File: src/rtl/cpu_pkg.sv
// cpu_pkg: shared opcode/state enums and instruction field positions for the accumulator CPU.
package cpu_pkg;
    localparam int INSTR_W  = 9;
    localparam int OPC_W    = 5;
    localparam int OPND_W   = 4;
    localparam int OPC_LSB  = 4;
    localparam int OPND_LSB = 0;
    typedef enum logic [4:0] {
        OP_ADD = 0, OP_SUB, OP_AND, OP_OR, OP_XOR, OP_NOT, OP_SHL, OP_SHR,
        OP_LDI, OP_LD, OP_ST, OP_INC, OP_DEC, OP_NEG, OP_ADDI, OP_SUBI,
        OP_MOV, OP_LOADM, OP_CMP, OP_STOREM, OP_NOP, OP_SLT,
        OP_BEQ = 22, OP_RB = 23, OP_AB = 24, OP_DONE = 31
    } opcode_t;
    typedef enum logic [2:0] {IDLE, FETCH, EXEC, MEM_WAIT, HALT} state_t;
endpackage

File: src/rtl/fetch_ctrl.sv
// fetch_ctrl: multi-cycle fetch/decode/branch sequencer for the accumulator CPU.
// Optional FETCH_CTRL_CYCLE_CNT_EN adds a saturating busy-cycle counter output.
module fetch_ctrl #(
    parameter int PC_W    = 10,
    parameter int INSTR_W = 9
) (
    input  logic               clk,
    input  logic               reset,
    input  logic               start,
    output logic [PC_W-1:0]    instr_addr,
    input  logic [INSTR_W-1:0] instr_rdata,
    input  logic [7:0]         acc_in,
    input  logic [7:0]         val_in,
    output logic [4:0]         opcode,
    output logic [3:0]         operand,
    output logic               instr_valid,
    output logic               mem_req,
    input  logic               mem_ack,
    output logic               done
`ifdef FETCH_CTRL_CYCLE_CNT_EN
    ,
    output logic [15:0]        cycle_count
`endif
);
    import cpu_pkg::*;

    state_t state, state_nx;
    logic [PC_W-1:0] pc, pc_nx, pc_inc;
    logic cond_flag, cond_nx;
    logic [INSTR_W-1:0] instr_q;
    logic [4:0] op_x;
    logic mem_op;

    assign op_x       = instr_rdata[OPC_LSB +: OPC_W];
    assign mem_op     = (op_x == OP_LOADM) || (op_x == OP_STOREM);
    assign pc_inc     = pc + PC_W'(1);
    assign instr_addr = pc;
    assign done       = (state == HALT);

    always_comb begin
        state_nx    = state;
        pc_nx       = pc;
        cond_nx     = cond_flag;
        opcode      = '0;
        operand     = '0;
        instr_valid = 1'b0;
        mem_req     = 1'b0;
        case (state)
            IDLE, HALT: if (start) begin
                pc_nx    = '0;
                cond_nx  = 1'b0;
                state_nx = FETCH;
            end
            FETCH: state_nx = EXEC;
            EXEC: begin
                opcode      = op_x;
                operand     = instr_rdata[OPND_LSB +: OPND_W];
                instr_valid = !mem_op;
                mem_req     = mem_op;
                state_nx    = mem_op ? MEM_WAIT : (op_x == OP_DONE) ? HALT : FETCH;
                // memory ops advance pc on ack; halt keeps pc on the done instruction
                if (!mem_op && op_x != OP_DONE)
                    pc_nx = (op_x == OP_RB && cond_flag) ? pc + {{(PC_W-8){val_in[7]}}, val_in} :
                            (op_x == OP_AB && cond_flag) ? PC_W'(val_in) : pc_inc;
                if (op_x == OP_BEQ)
                    cond_nx = (acc_in == val_in);
                else if (op_x == OP_RB || op_x == OP_AB)
                    cond_nx = 1'b0;
            end
            MEM_WAIT: begin
                opcode  = instr_q[OPC_LSB +: OPC_W];
                operand = instr_q[OPND_LSB +: OPND_W];
                mem_req = 1'b1;
                if (mem_ack) begin
                    instr_valid = 1'b1;
                    pc_nx       = pc_inc;
                    state_nx    = FETCH;
                end
            end
            default: state_nx = IDLE;
        endcase
    end

    always_ff @(posedge clk) begin
        if (reset) begin
            state     <= IDLE;
            pc        <= '0;
            cond_flag <= 1'b0;
            instr_q   <= '0;
        end else begin
            state     <= state_nx;
            pc        <= pc_nx;
            cond_flag <= cond_nx;
            if (state == EXEC)
                instr_q <= instr_rdata;
        end
    end

`ifdef FETCH_CTRL_CYCLE_CNT_EN
    always_ff @(posedge clk) begin
        if (reset || ((state == IDLE || state == HALT) && start))
            cycle_count <= '0;
        else if (state inside {FETCH, EXEC, MEM_WAIT} && cycle_count != 16'hFFFF)
            cycle_count <= cycle_count + 16'd1;
    end
`endif
endmodule

File: config.mk
export PLATFORM = ihp-sg13g2
export DESIGN_NAME = fetch_ctrl
export DESIGN_NICKNAME = d
export VERILOG_FILES = /design/src/rtl/cpu_pkg.sv /design/src/rtl/fetch_ctrl.sv
export SDC_FILE = /design/constraint.sdc
export NUM_CORES = 1
export LEC_CHECK = 0
export BUFFER_PORTS_ARGS = -buffer_cell sg13g2_buf_2
export CELL_PAD_IN_SITES_DETAIL_PLACEMENT = 0
export CELL_PAD_IN_SITES_GLOBAL_PLACEMENT = 2
export CORE_UTILIZATION = 34
export CTS_BUF_LIST = sg13g2_buf_8
export DETAILED_ROUTE_END_ITERATION = 6
export PLACE_DENSITY_LB_ADDON = 0.1
export SKIP_LAST_GASP = 1
export SLEW_MARGIN = 20
export SYNTH_ARGS = -nofsm -noshare
export SYNTH_HDL_FRONTEND = slang
export SYNTH_SLANG_ARGS = --single-unit
File: constraint.sdc
create_clock -name clk -period 2.2 [get_ports clk]
set_input_delay 0.33 -clock clk [delete_from_list [all_inputs] [get_ports clk]]
set_output_delay 0.33 -clock clk [all_outputs]
set_load 0.01 [all_outputs]
* Yosys cells after proc, flatten, opt, wreduce, memory -nomap -nowiden
Cells that the tools add are included.
** Storage, ports and cells
- Input port bits :: 29
- Bits in registers :: 23
- Output and inout bits :: 22
** Cells by class
- Equal/unequal tests :: 16
- Add/sub/neg operators :: 2
- Multiplexer cells :: 20
- Reductions and logical operators :: 13
** Operator list (count)
- 2-to-1 mux 10 bit :: 5
- == test 5 bit, second input constant :: 6
- case mux 10 bit (3 select lines) :: 1
- 2-to-1 mux 3 bit :: 4
- case mux 3 bit (4 select lines) :: 1
- adder 10 x 1 -> 10 bit, second input constant :: 1
- adder 10 bit :: 1
- case mux 5 bit (2 select lines) :: 1
- == test 8 bit :: 1
- case mux 4 bit (2 select lines) :: 1
- == test 3 x 2 -> 1 bit, second input constant :: 2
- inequality test 2 bit, second input constant :: 3
- case mux 1 bit (2 select lines) :: 3
- inequality test 5 bit, second input constant :: 1
- 2-to-1 mux 1 bit :: 4
- AND reduction 4 bit :: 1
- == test 3 x 1 -> 1 bit, second input constant :: 1
- == test 3 bit, second input constant :: 1
- logical AND 1 bit :: 3
- zero test 3 bit :: 1
- inequality test 3 bit, second input constant :: 1
- AND reduction 3 bit :: 1
- nonzero test 3 bit :: 1
- logical OR 1 bit :: 2
- 4 further kinds :: 4

* Longest topological paths before layout
- Depth after elaboration :: 6
- Mapped depth :: 10
- Depth with buffers taken out :: 8

* Worst setup path before layout
OpenSTA, ideal clock, no wires.
- Path type :: in2reg
- Start point :: in val_in[1]
- End point :: reg pc[9] (netlist: instr_addr[9])
- Arrival :: 1.539 ns
- Stages :: 8
- Library setup time :: 0.138 ns
- Slack :: 0.523 ns
- Path through :: a22oi_1 o21ai_1 a221oi_1 a221oi_1 or4_1 mux2_1 mux2_1 a221oi_1
** Between the ends
- Cells in the longest elaborated chain, start to end :: 4
** Ends and longest elaborated chain
- start, declared :: RTL line fetch_ctrl.sv:13 : input logic [7:0] val_in,
- adder 10 bit :: RTL line fetch_ctrl.sv:63 : pc_nx = (op_x == OP_RB && cond_flag) ? pc + {{(PC_W-8){val_in[7]}}, val_in} :
- 2-to-1 mux 10 bit :: RTL line fetch_ctrl.sv:63
- 2-to-1 mux 10 bit :: RTL line fetch_ctrl.sv:62 : if (!mem_op && op_x != OP_DONE)
- case mux 10 bit (3 select lines) :: RTL line fetch_ctrl.sv:48 : case (state)
- end signal, assigned :: RTL line fetch_ctrl.sv:92 : pc <= pc_nx;
- end, declared :: RTL line fetch_ctrl.sv:28 : logic [PC_W-1:0] pc, pc_nx, pc_inc;
Every way passes these cells. The select of a mux whose other input is x is not followed.
A chain may end at the register's enable or synchronous reset.

* Final worst setup path
- Start point :: reg pc[4] (netlist: instr_addr[4])
- End point :: reg pc[9] (netlist: instr_addr[9])
** Between the ends
- Cells in the longest elaborated chain, start to end :: 5
- Elaborated cells between the ends (all ways) :: 7
- Those cells by class :: 2 x add/sub; 5 x mux
** Ends and longest elaborated chain
- adder 10 x 1 -> 10 bit :: RTL line fetch_ctrl.sv:36 : assign pc_inc = pc + PC_W'(1);
- 2-to-1 mux 10 bit :: RTL line fetch_ctrl.sv:64 : (op_x == OP_AB && cond_flag) ? PC_W'(val_in) : pc_inc;
- 2-to-1 mux 10 bit :: RTL line fetch_ctrl.sv:63
- 2-to-1 mux 10 bit :: RTL line fetch_ctrl.sv:62
- case mux 10 bit (3 select lines) * :: RTL line fetch_ctrl.sv:48
Every way passes the cells marked *; elsewhere a longest branch is shown, timed or not. The select of a mux whose other input is x is not followed.

==> metrics list <==
- For this design the top-level I/O count stands at 51.
* Maximum number of pins on one net before global-route repair: 9
* Fraction of final layout cells with drive strength greater than 1: 0.1436
- DIE WIDTH: 139.6 µm
- Buffers added to address setup during post-CTS repair amount to 0.
- Final period util: 0.7605
- Final estimated routing congestion in global placement: 0.4878
- The number of global-route vias before repair is 2,368.
- Cell area after placement: 4347 µm²
* Power per standard cell area: 238.8 nW/µm²
- In the final design database the tool counted 420 nets.
- Distinct cells, synth: 29
- Total Die Area: 19,490 µm²
- Max cap viols: 0
- Clock tree synthesis found a total of 23 sinks.
- Most used cell, CP: a221oi_1
- P_int: 0.8297 mW
- The critical path is of the reg -> reg type.
* Post-cts gate resize count: 0
* Maximum single-stage delay on the critical path: 0.24 ns
- Post-synth design cell area: 3721 µm²
- Leading area contributor after synthesis: dfrbpq_1
* Average via count per standard cell: 5.672
* ANT cells: 0
* Reg power frac: 0.560
- Clock-pin slew was measured on the worst setup and hold paths at 0.03 ns.
- Across the routed clock network, the largest skew measured is 0.001980 ns.
* Core area: 10,630 µm²
- Worst slew margin relative to its limit: 0.8430
- Count of port buffers added during placement: 50
- The later pin in the worst-skew pair is clocked with a latency of 0.14 ns.
- Switching Share: 0.2226
- Worst EP arrival: 1.68 ns
* Synthesis-to-finish area growth: 20.14%
- In this run the static leakage power is 392.5 nW.
* Max VDD drop: 0.002221 V
* Worst hold margin: 0.2980 ns
- Fin util: 0.4206
- Summed area of non-filler cells in the final layout: 4471 µm²
- Final hold violation count: 0
* Overall power after layout: 1.068 mW
- Sequential-to-total area share from yosys stat: 0.3028
- Together, buffers and inverters on the worst path number 1.
- The library cells used most frequently in the layout, excluding fill and tap cells, are 50 x buf_2, 47 x nand2_1, 42 x a21oi_1, 34 x o21ai_1, 24 x nor2_1.
* Minimum clock period after layout: 1.673 ns
* Aggregate global-route resource usage: 0.06396
- The pre-antenna-repair detailed-routing pass consisted of 4 iterations.
- The H-tree was split into 2 levels.
* Comb pwr share: 0.174
- The max-fanout violation count is 0.
* Initial core utilization: 0.3501
- For the worst setup path, the data required time is 2.21 ns.
- For this run, the number of Yosys warnings is 1.
- CP Launch Type: flop
- DRT iter0 DRCs: 112
- Adding up every negative setup slack in the final design gives 0 ns.
- Setup violators final: 0
- The worst hold path belongs to the class reg -> reg.
- The HPWL after detailed placement is 7238 µm.
- The first global-routing pass estimated 14,300 µm of wire.
- Cell family with the largest share of critical-path delay: compound AO/OA/AOI/OAI gates
- Most area-consuming cells after synthesis: dfrbpq_1 30%, a21oi_1 10%, nand2_1 9.2%
- Cts hold-fix bufs: 0
* Tap Count: 0
* RSZ-0062 raised after global routing: no
- The longest clock path from root to sink contains 2 buffers.
* Max Slew Vio Count: 0
- The initial antenna violation count is 0.
- The analysis attributes to net switching a power of 0.2377 mW.
* Die extent in y: 139.6 µm
- For the pin with the worst max-slew slack, the measured transition is 0.3937 ns.
- The run finished with clean final reports.
- After floorplanning, the core was divided into 27 placement rows.
- Critical Path Fanout Max: 8
- DRT Wirelength: 8899 µm
- Maximum clock rate: 0.5977 GHz
- The critical path goes through buf_1 -> o21ai_1 -> a22oi_1 -> a221oi_1 -> a221oi_1 -> or4_1 -> mux2_1 -> mux2_1 -> a221oi_1.
* Leading cell type in the layout, fill and taps excluded: buf_2
- Slowest stage cell, crit path: a221oi_1
* Total vias in the final route: 2,212
* Fraction of synthesized cell area taken by the top area cell type: 0.3028
* Number of clock buffers inserted by TritonCTS: 5
* Total DRC errors in the routed layout: 0
- Synthesis produced 306 cells.
* Number of antenna-violating nets in the routed design: 0
- Of the total power, the clock network draws 0.266.
* Clock tree from TritonCTS: built
- Flip-flop and latch count after synthesis: 23
- After detailed routing, the average wire length per cell comes to 22.82 µm.
- For this run the aggregate overflow at the end of global routing stands at 0.
* CTS root buf: buf_8
- STA classifies the critical path endpoint as a flop.
- A synthesized cell averages 12.16 µm².
## power by group through the flow
stage | sequential (mW) | clock, mW | combinational (mW)
after floorplan | 0.602 | 0 | 0.115
after global placement | 0.604 | 0 | 0.185
after detailed placement | 0.603 | 0 | 0.186
after CTS | 0.598 | 0.293 | 0.187
after global routing | 0.599 | 0.314 | 0.210
final | 0.598 | 0.284 | 0.186
## per-stage QoR
step	setup WS, ns	cells
after floorplan	0.5231	328
after global placement	0.4273	384
after detailed placement	0.3988	384
after CTS	0.5250	390
after global routing	0.3384	390
final	0.5270	390
## flip-flops by register name, indices dropped and copies added, names as in the netlist
signal and cells:
state 3, instr_addr 10, instr_q 9, cond_flag 1
## synthesized netlist by cell type, drive strengths merged
cell type,n
nor4,7
a21oi,42
nand4,1
mux2,4
nor2b,6
a221oi,4
and3,2
a22oi,7
nor3,11
and2,8
dfrbpq,23
or4,1
and4,4
nand2b,13
nand3b,1
or2,2
nor2,24
nand2,47
buf,14
a21o,3
inv,21
o21ai,34
nand3,9
xor2,6
xnor2,11
tiehi,1
## routing by layer
layer   wire length (µm)  track usage  vias to the layer above
Metal5                 0            0                        -
Metal4                40            0                        0
Metal3              4051       0.1081                       16
Metal2              4807       0.1528                      980
Metal1                 -            -                     1216
## logic make-up (layout without fill, tap and decap cells)
kind of cell | count (synthesis) | in the layout | synth area share
multiplexers | 4 | 4 | 0.01950
flip-flops | 23 | 23 | 0.3028
buffers and inverters | 35 | 97 | 0.06631
XOR/XNOR | 17 | 17 | 0.06631
AO/OA/AOI/OAI | 90 | 90 | 0.2315
AND/OR/NAND/NOR | 136 | 136 | 0.3116
other | 1 | 23 | 0.001950
## worst reg2reg max path: cells and delay by family (launching register included)
family	cells	stage delay, ns
AOI/OAI and AO/OA	5	0.68
buffers and inverters	1	0.15
muxes	2	0.26
and+or+nand+nor	1	0.24
DFF	1	0.19
## cell type report
class                   instances  area [µm²]
multi-input cells             247        2341
flip-flops and latches         23        1127
clock inverters                 1       5.443
repair buffers                 70       598.8
fillers                       715        6160
clock buffers                   5       117.9
inverters                      21       114.3
tie cells                      23       166.9
## worst paths after layout
check / to / cells past startpoint / startpoint / slack [ns]
worst max register to register: instr_addr[9]$_SDFFE_PP0P_ / 9 / instr_addr[4]$_SDFFE_PP0P_ / 0.53
worst min-delay path: instr_q[1]$_SDFFE_PP0P_ / 2 / instr_q[1]$_SDFFE_PP0P_ / 0.30
worst max-delay path: instr_addr[9]$_SDFFE_PP0P_ / 9 / instr_addr[4]$_SDFFE_PP0P_ / 0.53
worst min register to register: instr_q[1]$_SDFFE_PP0P_ / 2 / instr_q[1]$_SDFFE_PP0P_ / 0.30
Power figures use the tool's default switching activity.
